File: src/rtl/ingress_port_scheduler_if.sv
// ---------------------------------------------------------------------------
// ingress_port_scheduler_if
// Bundle of the signals shared by the ingress port scheduler, the per-port
// ingress FIFO controllers (occupancy, enables) and the line card FIFO reader
// (grant handshake, completion, statistics).
//
// Handshake: grant_valid/grant_port are driven by the scheduler. A grant
// transfers in the cycle where grant_valid and grant_ready are both high.
// Once grant_valid rises, grant_port holds steady and grant_valid stays high
// until that transfer. grant_done is a one-cycle pulse from the reader that
// closes the transferred grant.
//
// Modports:
//   master - scheduler side (drives grant_valid, grant_port, timeout_err,
//            stats_count)
//   slave  - FIFO controller / reader side (drives fifo_rd_size,
//            port_enable, grant_ready, grant_done, stats_sel)
// ---------------------------------------------------------------------------
interface ingress_port_scheduler_if #(
  parameter int NUM_PORTS = 24
);
  logic [12:0] fifo_rd_size [NUM_PORTS];
  logic [NUM_PORTS-1:0] port_enable;
  logic        grant_valid;
  logic [4:0]  grant_port;
  logic        grant_ready;
  logic        grant_done;
  logic        timeout_err;
  logic [4:0]  stats_sel;
  logic [31:0] stats_count;

  modport master (
    input  fifo_rd_size,
    input  port_enable,
    input  grant_ready,
    input  grant_done,
    input  stats_sel,
    output grant_valid,
    output grant_port,
    output timeout_err,
    output stats_count
  );

  modport slave (
    output fifo_rd_size,
    output port_enable,
    output grant_ready,
    output grant_done,
    output stats_sel,
    input  grant_valid,
    input  grant_port,
    input  timeout_err,
    input  stats_count
  );
endinterface

File: src/rtl/ingress_port_scheduler.sv
// ---------------------------------------------------------------------------
// ingress_port_scheduler
// Frame-granular round-robin scheduler sharing one UltraRAM read port among
// NUM_PORTS ingress FIFOs. A non-empty, enabled port is granted and keeps the
// read port until the frame reader pulses grant_done, or until the watchdog
// revokes the grant after TIMEOUT_CYCLES cycles in BUSY.
//
// Parameters:
//   NUM_PORTS      - ports arbitrated (2..32)
//   TIMEOUT_CYCLES - BUSY watchdog limit; 0 disables the watchdog
//
// Ports:
//   clk         - fabric clock
//   rst         - synchronous active-high reset
//   bus         - ingress_port_scheduler_if.master (occupancy, enables,
//                 grant handshake, done, timeout, statistics)
//   dbg_state_o - current FSM state (0 IDLE, 1 GRANT, 2 BUSY)
//
// Optional build: define INGRESS_SCHED_STATS_EN to build per-port 32-bit
// grant counters readable through stats_sel/stats_count. Without it,
// stats_count is tied to 0 and stats_sel is ignored.
// ---------------------------------------------------------------------------
module ingress_port_scheduler #(
  parameter int NUM_PORTS      = 24,
  parameter int TIMEOUT_CYCLES = 4096
) (
  input  logic                            clk,
  input  logic                            rst,
  ingress_port_scheduler_if.master        bus,
  output logic [1:0]                      dbg_state_o
);

  typedef enum logic [1:0] {
    S_IDLE  = 2'd0,
    S_GRANT = 2'd1,
    S_BUSY  = 2'd2
  } state_t;

  // A zero limit still needs a legal 1-bit counter; the watchdog is then
  // never allowed to fire.
  localparam int WD_W = (TIMEOUT_CYCLES > 0) ? $clog2(TIMEOUT_CYCLES + 1) : 1;
  localparam logic [WD_W-1:0] WD_MAX = WD_W'(TIMEOUT_CYCLES);
  localparam logic [4:0] LAST_RST = 5'(NUM_PORTS - 1);

  state_t                 state_q, state_d;
  logic [NUM_PORTS-1:0]   elig_q, elig_d;
  logic [4:0]             last_q, last_d;
  logic [4:0]             gport_q, gport_d;
  logic [WD_W-1:0]        wdog_q, wdog_d;
  logic                   tout_q, tout_d;

  logic                   sel_found;
  logic [4:0]             sel_idx;
  logic [31:0]            elig_w;

  // Eligibility is registered to break the path from the FIFO controllers.
  always_comb begin
    elig_d = '0;
    for (int i = 0; i < NUM_PORTS; i++) begin
      elig_d[i] = (bus.fifo_rd_size[i] != 13'd0) && bus.port_enable[i];
    end
  end

  // Round-robin search starting one past the last granted port; the last
  // granted port is visited last (k == NUM_PORTS).
  always_comb begin
    logic [5:0] cand;
    elig_w    = 32'(elig_q);
    sel_found = 1'b0;
    sel_idx   = '0;
    cand      = '0;
    for (int k = 1; k <= NUM_PORTS; k++) begin
      cand = {1'b0, last_q} + 6'(k);
      if (cand >= 6'(NUM_PORTS)) begin
        cand = cand - 6'(NUM_PORTS);
      end
      if (!sel_found && elig_w[cand[4:0]]) begin
        sel_found = 1'b1;
        sel_idx   = cand[4:0];
      end
    end
  end

  // Next-state and datapath updates.
  always_comb begin
    state_d = state_q;
    last_d  = last_q;
    gport_d = gport_q;
    wdog_d  = wdog_q;
    tout_d  = 1'b0;
    case (state_q)
      S_IDLE: begin
        if (sel_found) begin
          gport_d = sel_idx;
          state_d = S_GRANT;
        end
      end
      S_GRANT: begin
        // Grant is held here until accepted, even if the port drains.
        if (bus.grant_ready) begin
          last_d  = gport_q;
          wdog_d  = '0;
          state_d = S_BUSY;
        end
      end
      S_BUSY: begin
        if (wdog_q != WD_MAX) begin
          wdog_d = wdog_q + WD_W'(1);
        end
        // Completion takes precedence over a coincident watchdog expiry.
        if (bus.grant_done) begin
          state_d = S_IDLE;
        end else if ((TIMEOUT_CYCLES != 0) && (wdog_d == WD_MAX)) begin
          tout_d  = 1'b1;
          state_d = S_IDLE;
        end
      end
      default: begin
        state_d = S_IDLE;
      end
    endcase
  end

  always_ff @(posedge clk) begin
    if (rst) begin
      state_q <= S_IDLE;
      elig_q  <= '0;
      last_q  <= LAST_RST;
      gport_q <= '0;
      wdog_q  <= '0;
      tout_q  <= 1'b0;
    end else begin
      state_q <= state_d;
      elig_q  <= elig_d;
      last_q  <= last_d;
      gport_q <= gport_d;
      wdog_q  <= wdog_d;
      tout_q  <= tout_d;
    end
  end

  assign bus.grant_valid = (state_q == S_GRANT);
  assign bus.grant_port  = gport_q;
  assign bus.timeout_err = tout_q;
  assign dbg_state_o     = state_q;

`ifdef INGRESS_SCHED_STATS_EN
  logic [31:0] cnt_q [NUM_PORTS];
  logic [31:0] stats_d, stats_q;
  logic        hs;

  assign hs = (state_q == S_GRANT) && bus.grant_ready;

  for (genvar p = 0; p < NUM_PORTS; p++) begin : g_cnt
    always_ff @(posedge clk) begin
      if (rst) begin
        cnt_q[p] <= '0;
      end else if (hs && (gport_q == 5'(p))) begin
        cnt_q[p] <= cnt_q[p] + 32'd1;  // wraps modulo 2^32
      end
    end
  end

  // Out-of-range selections fall through to zero.
  always_comb begin
    stats_d = '0;
    for (int p = 0; p < NUM_PORTS; p++) begin
      if (bus.stats_sel == 5'(p)) begin
        stats_d = cnt_q[p];
      end
    end
  end

  always_ff @(posedge clk) begin
    if (rst) begin
      stats_q <= '0;
    end else begin
      stats_q <= stats_d;
    end
  end

  assign bus.stats_count = stats_q;
`else
  logic unused_stats_sel;
  assign unused_stats_sel = ^bus.stats_sel;
  assign bus.stats_count  = '0;
`endif

endmodule

File: src/flat_wrapper.sv
// flat-port wrapper written by rule: the top's interface ports become plain ports
module ingress_port_scheduler_flat 
#(
  parameter int NUM_PORTS      = 24,
  parameter int TIMEOUT_CYCLES = 4096
)
  (clk, rst, dbg_state_o, bus_fifo_rd_size, bus_port_enable, bus_grant_ready, bus_grant_done, bus_stats_sel, bus_grant_valid, bus_grant_port, bus_timeout_err, bus_stats_count);
  ingress_port_scheduler_if #(.NUM_PORTS(NUM_PORTS)) bus_i ();
  input  logic clk;
  input  logic rst;
  output logic [1:0] dbg_state_o;
  input wire logic [$bits(bus_i.fifo_rd_size)-1:0] bus_fifo_rd_size;
  input wire logic [$bits(bus_i.port_enable)-1:0] bus_port_enable;
  input wire logic [$bits(bus_i.grant_ready)-1:0] bus_grant_ready;
  input wire logic [$bits(bus_i.grant_done)-1:0] bus_grant_done;
  input wire logic [$bits(bus_i.stats_sel)-1:0] bus_stats_sel;
  output wire logic [$bits(bus_i.grant_valid)-1:0] bus_grant_valid;
  output wire logic [$bits(bus_i.grant_port)-1:0] bus_grant_port;
  output wire logic [$bits(bus_i.timeout_err)-1:0] bus_timeout_err;
  output wire logic [$bits(bus_i.stats_count)-1:0] bus_stats_count;
  assign bus_i.fifo_rd_size = {>>{bus_fifo_rd_size}};
  assign bus_i.port_enable = bus_port_enable;
  assign bus_i.grant_ready = bus_grant_ready;
  assign bus_i.grant_done = bus_grant_done;
  assign bus_i.stats_sel = bus_stats_sel;
  assign bus_grant_valid = bus_i.grant_valid;
  assign bus_grant_port = bus_i.grant_port;
  assign bus_timeout_err = bus_i.timeout_err;
  assign bus_stats_count = bus_i.stats_count;
  ingress_port_scheduler #(.NUM_PORTS(NUM_PORTS), .TIMEOUT_CYCLES(TIMEOUT_CYCLES)) u_core (.clk(clk), .rst(rst), .bus(bus_i), .dbg_state_o(dbg_state_o));
endmodule
File: config.mk
export PLATFORM = ihp-sg13g2
export DESIGN_NAME = ingress_port_scheduler_flat
export DESIGN_NICKNAME = d
export VERILOG_FILES = /design/src/rtl/ingress_port_scheduler_if.sv /design/src/rtl/ingress_port_scheduler.sv /design/src/flat_wrapper.sv
export SDC_FILE = /design/constraint.sdc
export NUM_CORES = 1
export LEC_CHECK = 0
export CAP_MARGIN = 20
export CORE_ASPECT_RATIO = 1.25
export CORE_MARGIN = 24
export CORE_UTILIZATION = 30
export DETAILED_ROUTE_END_ITERATION = 6
export DONT_BUFFER_PORTS = 1
export SKIP_LAST_GASP = 1
export SLEW_MARGIN = 25
export SYNTH_ARGS = -nofsm -noshare
export SYNTH_HDL_FRONTEND = slang
export SYNTH_SLANG_ARGS = --single-unit
File: constraint.sdc
create_clock -name clk -period 2.7 [get_ports clk]
set_input_delay 0.405 -clock clk [delete_from_list [all_inputs] [get_ports clk]]
set_output_delay 0.405 -clock clk [all_outputs]
set_load 0.02 [all_outputs]
==> reports/summary.txt, run 1 <==
Least-Margin Pin Slew - 0.422 ns
Delay-heaviest family, CP - simple AND/OR/NAND/NOR gates
Routed vias/inst - 7.18
Worst Path Max Fanout - 8
Row cnt - 63
Metal4 wire len - 5.81 mm
Max_slew headroom - 0.832
Fill cells - 3108
Commonest non-fill, non-tap cells in the layout - buf_1, nor2_1, nand2_1, a21oi_1, nor4_1
DRT iter0 DRCs - 854
Pins over their fanout limit - 0
Placed Cells - 1332
Gpl congestion - 0.801
P&R area growth vs syn - 13.8%
Final Hold Viols - 0
Initial core utilization - 0.304
Clock skew - 0.00318 ns
Vias - 9827
Ys Warns - 1
Distinct cells, synth - 41
Reg clk slew, reported paths - 0.03 ns
Core area - 46000 sq um
FF-to-FF setup slack - 0.1 ns
Metal3 wire length - 21.9 mm
Die width - 241 um
Max Slew Vio Count - 0
Syn avg cell area - 12.5 sq um
Most common cell after layout, fill and taps aside - buf_1
TAP cells - 0
IR drop worst, VDD - 3330 uV
Flop and latch count out of synthesis - 50
Setup violations, final - 0
Crit. End Element - register
PwrDens - 180 nW/um^2
Die height - 289 um
Layout Cells excl Fill - 1368
Clock Sinks - 50
Final Instance Area - 15900 sq um
Crit path DAT - 2.64 ns
Post-Syn Instances - 1123
Number of global-route vias before repair - 9458
Initial antenna violation count - 0
Maximum clock path buffer count - 2
Leakage power - 1920 nW
First-pass GRT wire length - 72.7 mm
Wire per inst - 37.2 um
Setup tns final - 0 ns
Wire length on Metal2 - 23.0 mm
Crit path time final - 2.60 ns
Gr usage total - 0.0923
# DRC - 0
Initial DRT Pass Iterations - 7
Design Power - 2.87 mW
Antenna diodes - 0
CTS tree - built
H-tree levels - 3
Final setup margin - 0.0998 ns
Clock latency on the worst-skew pair - 0.18 ns
CP most frequent cell - buf_2
Final period utilization - 0.963
Critical path type - reg -> reg
Maxcap violations - 0
Fraction of layout cells with a size suffix above 1 - 0.0760
Worst Setup Start Kind - register
Hold slack final - 0.282 ns
Cts hold-fix bufs - 0
Critical path, cell by cell - buf_1 > buf_2 > nor2_1 > a22oi_1 > nor2b_1 > a21o_1 > nor3_2 > nand4_1 > buf_2 > buf_1 > nor4_1 > buf_2 > nand2_1 > a21oi_1 > nor4_1 > a221oi_1
Worst Path Required - 2.74 ns
Final Core Density - 0.346
Pre-CTS WS - -0.0689 ns
Num ports - 386
Largest net degree at the start of global routing - 51
Worst-path cell with the longest stage delay - dfrbpq_1
DP Area - 15300 sq um
Seq/Total Area, Yosys - 0.175
Leading register cell type out of synthesis - dfrbpq_1
CTS Buf Count - 9
Synth Cell Area - 14000 sq um
Hold Crit Class - in -> reg
Post-DP HPWL - 44.3 mm
Port bufs - 0
Detailed Route WL - 50.8 mm
Die ar. - 69800 sq um
Outcome - completed
Fin nets - 1709
Worst stage delay on the critical path - 0.31 ns
CTS root buf - buf_8
Post-route ant nets - 0
Achievable clock frequency - 0.385 GHz
Critical path buffers and inverters - 5
Gr ovfl total - 0
==> synth_stat cells, types with 2 or more instances <==
master | number | area [sq um]
nand3_1 | 37 | 336
xnor2_1 | 13 | 189
dfrbpq_1 | 50 | 2450
buf_16 | 5 | 227
nor3_1 | 64 | 581
mux4_1 | 23 | 876
inv_2 | 3 | 21.8
o21ai_1 | 58 | 526
nor2b_2 | 2 | 25.4
nand4_1 | 47 | 512
and3_1 | 16 | 203
buf_1 | 92 | 668
nor4_2 | 3 | 65.3
mux2_2 | 2 | 39.9
buf_4 | 21 | 305
and4_1 | 3 | 43.5
a21oi_2 | 2 | 29.0
a21oi_1 | 69 | 626
nand2_1 | 72 | 523
nand3b_1 | 17 | 216
a22oi_1 | 33 | 358
buf_2 | 20 | 181
or3_1 | 9 | 114
and2_1 | 51 | 463
nor2_1 | 119 | 864
buf_8 | 4 | 94.3
nand2b_1 | 23 | 209
a21o_1 | 12 | 152
nor3_2 | 2 | 32.7
a221oi_1 | 35 | 508
nor4_1 | 72 | 784
mux2_1 | 55 | 998
nor2b_1 | 44 | 399
inv_1 | 22 | 120
or4_1 | 6 | 87.1
or2_1 | 12 | 109
==> timing repair <==
item,in CTS,in global routing
setup buffers,0,21
resized for setup,2,39
setup endpoints to repair,5,5
pin swaps,0,18
==> metal layers <==
metal   vias up  share of wire  GRT usage
Metal3      643           0.43      0.139
Metal1     4551              -          -
Metal5        -        0.00083          0
Metal4       11           0.11     0.0136
Metal2     4622           0.45      0.227
==> kinds of logic after synthesis <==
group | share of synthesized area
and+or+nand+nor | 0.399
AOI/OAI and AO/OA | 0.157
buffers and inverters | 0.116
muxes | 0.137
DFF | 0.175
xor gates and xnor gates | 0.0145
other | 0.00104
==> area by class of cell <==
| cell class | count | area (sq um) | share of cell area |
|---|---|---|---|
| multi-input combinational | 904 | 10000 | 0.631 |
| timing repair buffer | 292 | 2440 | 0.154 |
| inverter | 25 | 142 | 0.00890 |
| sequential | 50 | 2450 | 0.154 |
| clock inverter | 6 | 32.7 | 0.00205 |
| tie | 82 | 595 | 0.0374 |
| clock buffer | 9 | 212 | 0.0133 |
==> power breakdown <==
group | internal, mW | switching [mW] | total, mW
clock network | 0.252 | 0.209 | 0.463
logic | 0.567 | 0.744 | 1.31
registers | 1.04 | 0.0526 | 1.10
==> worst paths after layout <==
check / from / end / cells past startpoint
worst min register to register: u_core.wdog_q[12]$_SDFFE_PP0P_ / u_core.wdog_q[12]$_SDFFE_PP0P_ / 2
worst max register to register: u_core.last_q[3]$_SDFFE_PP0P_ / u_core.bus.grant_port[4]$_SDFFE_PP0P_ / 16
worst min-delay path: bus_grant_done / u_core.bus.timeout_err$_SDFF_PP0_ / 1
worst max-delay path: u_core.last_q[3]$_SDFFE_PP0P_ / u_core.bus.grant_port[4]$_SDFFE_PP0P_ / 16
==> sequential cells by signal (all words and copies together) (netlist names) <==
name                    flops
u_core.last_q               5
u_core.wdog_q              13
u_core.bus.timeout_err      1
u_core.elig_q              24
u_core.bus.grant_port       5
u_core.dbg_state_o          2
Power figures use the tool's default switching activity.
==> run 2: changes to the inputs <==
--- a/config.mk
+++ b/config.mk
@@ -8,9 +8,10 @@
 export CAP_MARGIN = 20
 export CORE_ASPECT_RATIO = 1.25
 export CORE_MARGIN = 24
-export CORE_UTILIZATION = 30
+export CORE_UTILIZATION = 67
 export DETAILED_ROUTE_END_ITERATION = 6
 export DONT_BUFFER_PORTS = 1
+export PLACE_DENSITY = 0.84
 export SKIP_LAST_GASP = 1
 export SLEW_MARGIN = 25
 export SYNTH_ARGS = -nofsm -noshare
==> reports/summary.txt, run 2 (synthesis results as in run 1) <==
Outcome - completed
CTS root buf - buf_8
Gr ovfl total - 0 (unchanged)
Final period utilization - 0.953 (-0.00956)
Final Hold Viols - 0 (unchanged)
Worst Reg-to-Reg Cells - 15 (-1)
Post-route ant nets - 0 (unchanged)
Fin nets - 1604 (-6.1%)
Critical path buffers and inverters - 4 (-1)
Biggest regs - u_core.elig_q (24), u_core.wdog_q (13)
Hold Crit Class - in -> reg
Crit path time final - 2.57 ns (-0.0258 ns)
CTS Buf Count - 9 (unchanged)
WHS Path Cells - 1 (unchanged)
Largest Register - u_core.elig_q
Wire per inst - 37.9 um (+2.1%)
Design Power - 2.74 mW (-4.5%)
Initial core utilization - 0.682 (+0.378)
Crit path DAT - 2.61 ns (-0.03 ns)
Worst Path Required - 2.73 ns (about the same)
Antenna diodes - 0 (unchanged)
Achievable clock frequency - 0.388 GHz (+1.0%)
Cell depth of the worst setup path - 15 (-1)
Max_slew headroom - 0.836 (+0.00458)
Detailed Route WL - 47.9 mm (-5.8%)
Reg2reg start - u_core.last_q[1]$_SDFFE_PP1P_
Largest net degree at the start of global routing - 51 (unchanged)
Worst stage delay on the critical path - 0.21 ns (-0.10 ns)
Maxcap violations - 0 (unchanged)
Endpoint, Worst Hold - u_core.wdog_q[10]$_SDFFE_PP0P_
Clock latency on the worst-skew pair - 0.18 ns (about the same)
H-tree levels - 3 (unchanged)
Gpl congestion - 0.885 (+11%)
Clock Sinks - 50 (unchanged)
CP most frequent cell - a221oi_1
Layout Cells excl Fill - 1263 (-7.7%)
Least-Margin Pin Slew - 0.410 ns (-0.0115 ns)
Crit. End Element - register
P&R area growth vs syn - 7.16%
Core area - 20500 sq um (-55%)
Most common cell after layout, fill and taps aside - buf_1
Critical path type - reg -> reg
PwrDens - 183 nW/um^2 (+1.4%)
Max reg flops - 24 (unchanged)
Worst Setup Start Kind - register
Vias - 9659 (-1.7%)
Gr usage total - 0.165 (+0.0729)
Die width - 177 um (-26%)
Routed vias/inst - 7.65 (+6.5%)
DRT iter0 DRCs - 923 (+8.1%)
# DRC - 0 (unchanged)
IR drop worst, VDD - 5240 uV (+58%)
First-pass GRT wire length - 67.7 mm (-6.8%)
Initial antenna violation count - 0 (unchanged)
Final Core Density - 0.731 (+0.385)
Initial DRT Pass Iterations - 5 (-2)
Reg-to-reg endpoint - u_core.bus.grant_port[0]$_SDFFE_PP0P_
Reg clk slew, reported paths - 0.03 ns (about the same)
Critical path, cell by cell - buf_8 > buf_1 > mux2_1 > mux4_1 > a221oi_1 > a221oi_1 > a221oi_1 > nand4_1 > buf_8 > nor3_2 > buf_2 > nand3_1 > nand4_1 > a21oi_1 > a221oi_1
Fill cells - 992 (-68%)
Hold_sp - rst
Maximum clock path buffer count - 2 (unchanged)
Row cnt - 42 (-33%)
Die ar. - 37100 sq um (-47%)
Max Slew Vio Count - 0 (unchanged)
Port bufs - 0 (unchanged)
Setup violations, final - 0 (unchanged)
Fraction of layout cells with a size suffix above 1 - 0.0570 (-0.0190)
Commonest non-fill, non-tap cells in the layout - buf_1, nor2_1, nand2_1, a21oi_1, nor4_1
Leakage power - 417 nW (-78%)
Die height - 210 um (-28%)
Pins over their fanout limit - 0 (unchanged)
Num ports - 386 (unchanged)
Delay-heaviest family, CP - compound AO/OA/AOI/OAI gates
CTS tree - built
TAP cells - 0 (unchanged)
Worst Path Max Fanout - 8 (unchanged)
Cts hold-fix bufs - 0 (unchanged)
Post-DP HPWL - 41.8 mm (-5.6%)
FF-to-FF setup slack - 0.13 ns (+0.03 ns)
Worst-path cell with the longest stage delay - mux2_1
Placed Cells - 1235 (-7.3%)
Clock skew - 0.00449 ns (+0.00131 ns)
Number of global-route vias before repair - 8881 (-6.1%)
run 2: cell types whose count changed in the layout (fill, tap and decap cells not counted), moves of 3 or more:
| cell | delta |
|---|---|
| buf_2 | -24 |
| nor4_2 | -3 |
| buf_1 | -82 |
| buf_4 | +3 |
| nor4_1 | +3 |
run 2: where the power goes:
group	switching [mW]	internal (mW)	total, mW
clock	0.194	0.252	0.446
combinational	0.700	0.503	1.20
sequential	0.0481	1.04	1.09
total	0.942	1.80	2.74
run 2: per-layer routing:
| layer | global-route usage | wire length [um] | up-vias |
|---|---|---|---|
| Metal1 | - | - | 4341 |
| Metal2 | 0.394 | 20300 | 4398 |
| Metal3 | 0.242 | 19900 | 869 |
| Metal4 | 0.0418 | 7280 | 51 |
| Metal5 | 0.00249 | 383 | - |
run 2: final cells by class:
class                           instances  area (sq um)  area share
Inverter                               25           142     0.00944
Clock buffer                            9           212      0.0142
Timing Repair Buffer                  187          1580       0.106
Multi-Input combinational cell        904          9970       0.665
Clock inverter                          6          32.7     0.00218
Tie cell                               82           595      0.0397
Sequential cell                        50          2450       0.164
run 2: worst max path at each step:
stage / startpoint / to / slack [ns]
2_1_floorplan: u_core.last_q[1]$_SDFFE_PP1P_ / u_core.bus.grant_port[2]$_SDFFE_PP0P_ / 0.46
3_3_place_gp: u_core.last_q[1]$_SDFFE_PP1P_ / u_core.bus.grant_port[2]$_SDFFE_PP0P_ / 0.17
3_5_place_dp: u_core.last_q[2]$_SDFFE_PP1P_ / u_core.bus.grant_port[3]$_SDFFE_PP0P_ / 0.11
4_1_cts: u_core.last_q[2]$_SDFFE_PP1P_ / u_core.bus.grant_port[3]$_SDFFE_PP0P_ / 0.09
5_1_grt: u_core.last_q[1]$_SDFFE_PP1P_ / u_core.bus.grant_port[0]$_SDFFE_PP0P_ / -0.03
6_report: u_core.last_q[1]$_SDFFE_PP1P_ / u_core.bus.grant_port[0]$_SDFFE_PP0P_ / 0.13
run 2: metrics by stage:
stage               setup slack (ns)  TNS, ns  area [sq um]  hold WS (ns)
CTS                           0.0929        0         14800         0.265
detailed placement             0.105        0         14600         0.290
global route                 -0.0288  -0.0831         15000         0.262
finish                         0.126        0         15000         0.282
floorplan                      0.464        0         14600         0.281
global placement               0.167        0         14600         0.287
run 2: timing repair:
action,in CTS,in global routing
setup buffers,0,13
endpoints found under the hold margin,0,0
resized for setup,0,12
endpoints found under the setup margin,0,5
==> run 3: changes to the inputs <==
--- a/config.mk
+++ b/config.mk
@@ -5,13 +5,14 @@
 export SDC_FILE = /design/constraint.sdc
 export NUM_CORES = 1
 export LEC_CHECK = 0
+export ABC_AREA = 1
 export CAP_MARGIN = 20
 export CORE_ASPECT_RATIO = 1.25
 export CORE_MARGIN = 24
-export CORE_UTILIZATION = 67
+export CORE_UTILIZATION = 66
 export DETAILED_ROUTE_END_ITERATION = 6
 export DONT_BUFFER_PORTS = 1
-export PLACE_DENSITY = 0.84
+export PLACE_DENSITY = 0.83
 export SKIP_LAST_GASP = 1
 export SLEW_MARGIN = 25
 export SYNTH_ARGS = -nofsm -noshare
==> reports/summary.txt, run 3 <==
Ys Warns - 1 (unchanged)
P&R area growth vs syn - 24.5%
Clock latency on the worst-skew pair - 0.18 ns (about the same)
Max Slew Vio Count - 0 (unchanged)
H-tree levels - 3 (unchanged)
Leading register cell type out of synthesis - dfrbpq_1
Syn avg cell area - 10.8 sq um (-14%)
Gr usage total - 0.162 (-0.00279)
Worst Path Max Fanout - 7 (-1)
IR drop worst, VDD - 7450 uV (+42%)
Row cnt - 37 (-12%)
Worst Setup Start Kind - register
Routed vias/inst - 6.32 (-17%)
Crit path DAT - 3.08 ns (+0.47 ns)
Leakage power - 240 nW (-42%)
Largest Register - u_core.elig_q
Worst Path Required - 2.75 ns (+0.02 ns)
Pre-CTS WS - -0.165 ns (-0.270 ns)
Clock skew - 0.00375 ns (-0.000738 ns)
Final setup margin - -0.331 ns (-0.457 ns)
Core area - 16000 sq um (-22%)
FF-to-FF setup slack - -0.33 ns (-0.46 ns)
Crit. End Element - register
Maxcap violations - 0 (unchanged)
Hold Crit Class - in -> reg
Port bufs - 0 (unchanged)
Reg clk slew, reported paths - 0.03 ns (about the same)
Max_slew headroom - 0.884 (+0.0472)
Commonest cells post-synth - nand2_1, nor2_1, inv_1
Clock Sinks - 50 (unchanged)
Post-Syn Instances - 1005 (-11%)
Die width - 163 um (-8.3%)
CTS root buf - buf_8
CTS tree - built
Largest net degree at the start of global routing - 21 (-59%)
Initial DRT Pass Iterations - 5 (unchanged)
Gpl congestion - 0.837 (-5.5%)
Setup tns final - -1.70 ns (-1.70 ns)
Max reg flops - 24 (unchanged)
First-pass GRT wire length - 55.9 mm (-18%)
DP Area - 12300 sq um (-15%)
RSZ-0062 raised after global routing - true
Fin nets - 1635 (+1.9%)
Share of Yosys cell area claimed by the top area cell type - 0.226 (+0.0512)
Achievable clock frequency - 0.330 GHz (-15%)
Num ports - 386 (unchanged)
Most common cell after layout, fill and taps aside - buf_1
Final Instance Area - 13500 sq um (-10%)
Design Power - 2.80 mW (+2.1%)
Initial antenna violation count - 0 (unchanged)
Post-route ant nets - 0 (unchanged)
Setup violations, final - 6 (+6)
DRT iter0 DRCs - 705 (-24%)
Biggest regs - u_core.elig_q (24), u_core.wdog_q (13)
Crit path time final - 3.03 ns (+0.457 ns)
Flop and latch count out of synthesis - 50 (unchanged)
Initial core utilization - 0.677 (-0.00487)
Least-Margin Pin Slew - 0.292 ns (-0.118 ns)
Outcome - complete, but fails checks
Seq/Total Area, Yosys - 0.226 (+0.0512)
Commonest non-fill, non-tap cells in the layout - buf_1, nand2_1, nor2_1, inv_1, nand3_1
Fraction of layout cells with a size suffix above 1 - 0.124 (+0.0674)
Pins over their fanout limit - 0 (unchanged)
# DRC - 0 (unchanged)
Vias - 8178 (-15%)
Critical path type - reg -> reg
PwrDens - 208 nW/um^2 (+14%)
Worst-path cell with the longest stage delay - dfrbpq_2
Worst stage delay on the critical path - 0.26 ns (+0.05 ns)
Wire per inst - 30.6 um (-19%)
Gr ovfl total - 0 (unchanged)
Final Hold Viols - 0 (unchanged)
Detailed Route WL - 39.5 mm (-17%)
CTS Buf Count - 9 (unchanged)
Dominant cell type by area after synthesis - dfrbpq_1
Cts hold-fix bufs - 0 (unchanged)
Failing checks - setup timing
Synth Cell Area - 10800 sq um (-23%)
Die ar. - 31100 sq um (-16%)
Maximum clock path buffer count - 2 (unchanged)
Largest cells by area after synthesis - dfrbpq_1, nand2_1, nand3_1
TAP cells - 0 (unchanged)
Most instantiated library cell after synthesis - nand2_1
Number of global-route vias before repair - 7677 (-14%)
Die height - 191 um (-8.8%)
Final period utilization - 1.12 (+0.169)
Antenna diodes - 0 (unchanged)
Post-DP HPWL - 33.2 mm (-21%)
Critical path, cell by cell - buf_1 > xnor2_1 > buf_4 > nand2_2 > o21ai_1 > o21ai_1 > nor2_1 > a21oi_1 > o21ai_1 > buf_2 > nand4_1 > nor3_2 > nand4_1 > nor3_2 > nand4_1 > nor3_2 > buf_1 > nand4_1 > nor3_2 > nor2b_2 > nand3_1 > nor2_1 > nor2_1
Distinct cells, synth - 34 (-17%)
run 3: cell count changes in the layout (fill, tap and decap cells not counted), sizes merged, moves of 16 or more:
cell / change
nand2: +171
inv: +80
buf: +72
mux2: -56
nand3: +53
and2: -46
a221oi: -35
a21oi: -30
nor2b: -29
a22oi: -23
mux4: -23
nor4: -23
o21ai: -19
nor3: -16
run 3: cell type report:
type,count,area (sq um)
tie cells,82,595
inverters,105,621
repair buffers,259,2260
flip-flops and latches,50,2450
clock buffers,9,212
multi-input cells,783,7290
clock inverters,6,32.7
fillers,663,2510
run 3: per-layer routing:
| layer | routed length [um] | vias to the layer above | track usage |
|---|---|---|---|
| Metal3 | 16000 | 570 | 0.237 |
| Metal1 | - | 3895 | - |
| Metal5 | 216 | - | 0.00276 |
| Metal2 | 18900 | 3692 | 0.403 |
| Metal4 | 4400 | 21 | 0.0272 |
run 3: cell families after synthesis:
family	after synthesis	synth area share
AO/OA/AOI/OAI	99	0.0881
XOR/XNOR	17	0.0228
buffers and inverters	170	0.121
flip-flops	50	0.226
multiplexers	1	0.00168
other	2	0.00134
AND/OR/NAND/NOR	666	0.539
run 3: worst paths after layout:
check | from | cells past startpoint | end
max | u_core.last_q[1]$_SDFFE_PP1P_ | 23 | u_core.bus.grant_port[2]$_SDFFE_PP0P_
min | rst | 1 | u_core.dbg_state_o[0]$_SDFFE_PP0P_
max reg2reg | u_core.last_q[1]$_SDFFE_PP1P_ | 23 | u_core.bus.grant_port[2]$_SDFFE_PP0P_
min reg2reg | u_core.wdog_q[8]$_SDFFE_PP0P_ | 2 | u_core.wdog_q[8]$_SDFFE_PP0P_
run 3: critical path, delay by kind of cell, from the launching register on:
family,cells,cell delay (ns)
AND/OR/NAND/NOR,14,1.63
flip-flops,1,0.26
XOR/XNOR,1,0.13
buffers and inverters,4,0.49
AO/OA/AOI/OAI,4,0.39
run 3: report_power, final:
part	internal, mW	switching (mW)	total, mW
registers	1.05	0.0396	1.09
clock network	0.252	0.195	0.447
logic	0.495	0.770	1.26
total	1.79	1.00	2.80
run 3: through the flow:
step / cells / utilization / hold WS [ns]
after floorplan: 1085 / - / 0.283
after detailed placement: 1217 / 0.771 / 0.300
after CTS: 1269 / 0.812 / 0.272
final: 1294 / 0.843 / 0.277
after global routing: 1294 / 0.843 / 0.262
after global placement: 1217 / 0.771 / 0.289
run 3: what timing repair did:
item / 4_1_cts / 5_1_grt
cloned: 0 / 0
hold endpoints to repair: 0 / 0
endpoints found under the setup margin: 6 / 6
gates resized for setup: 29 / 64
pin swaps: 6 / 35
setup buffers: 38 / 25
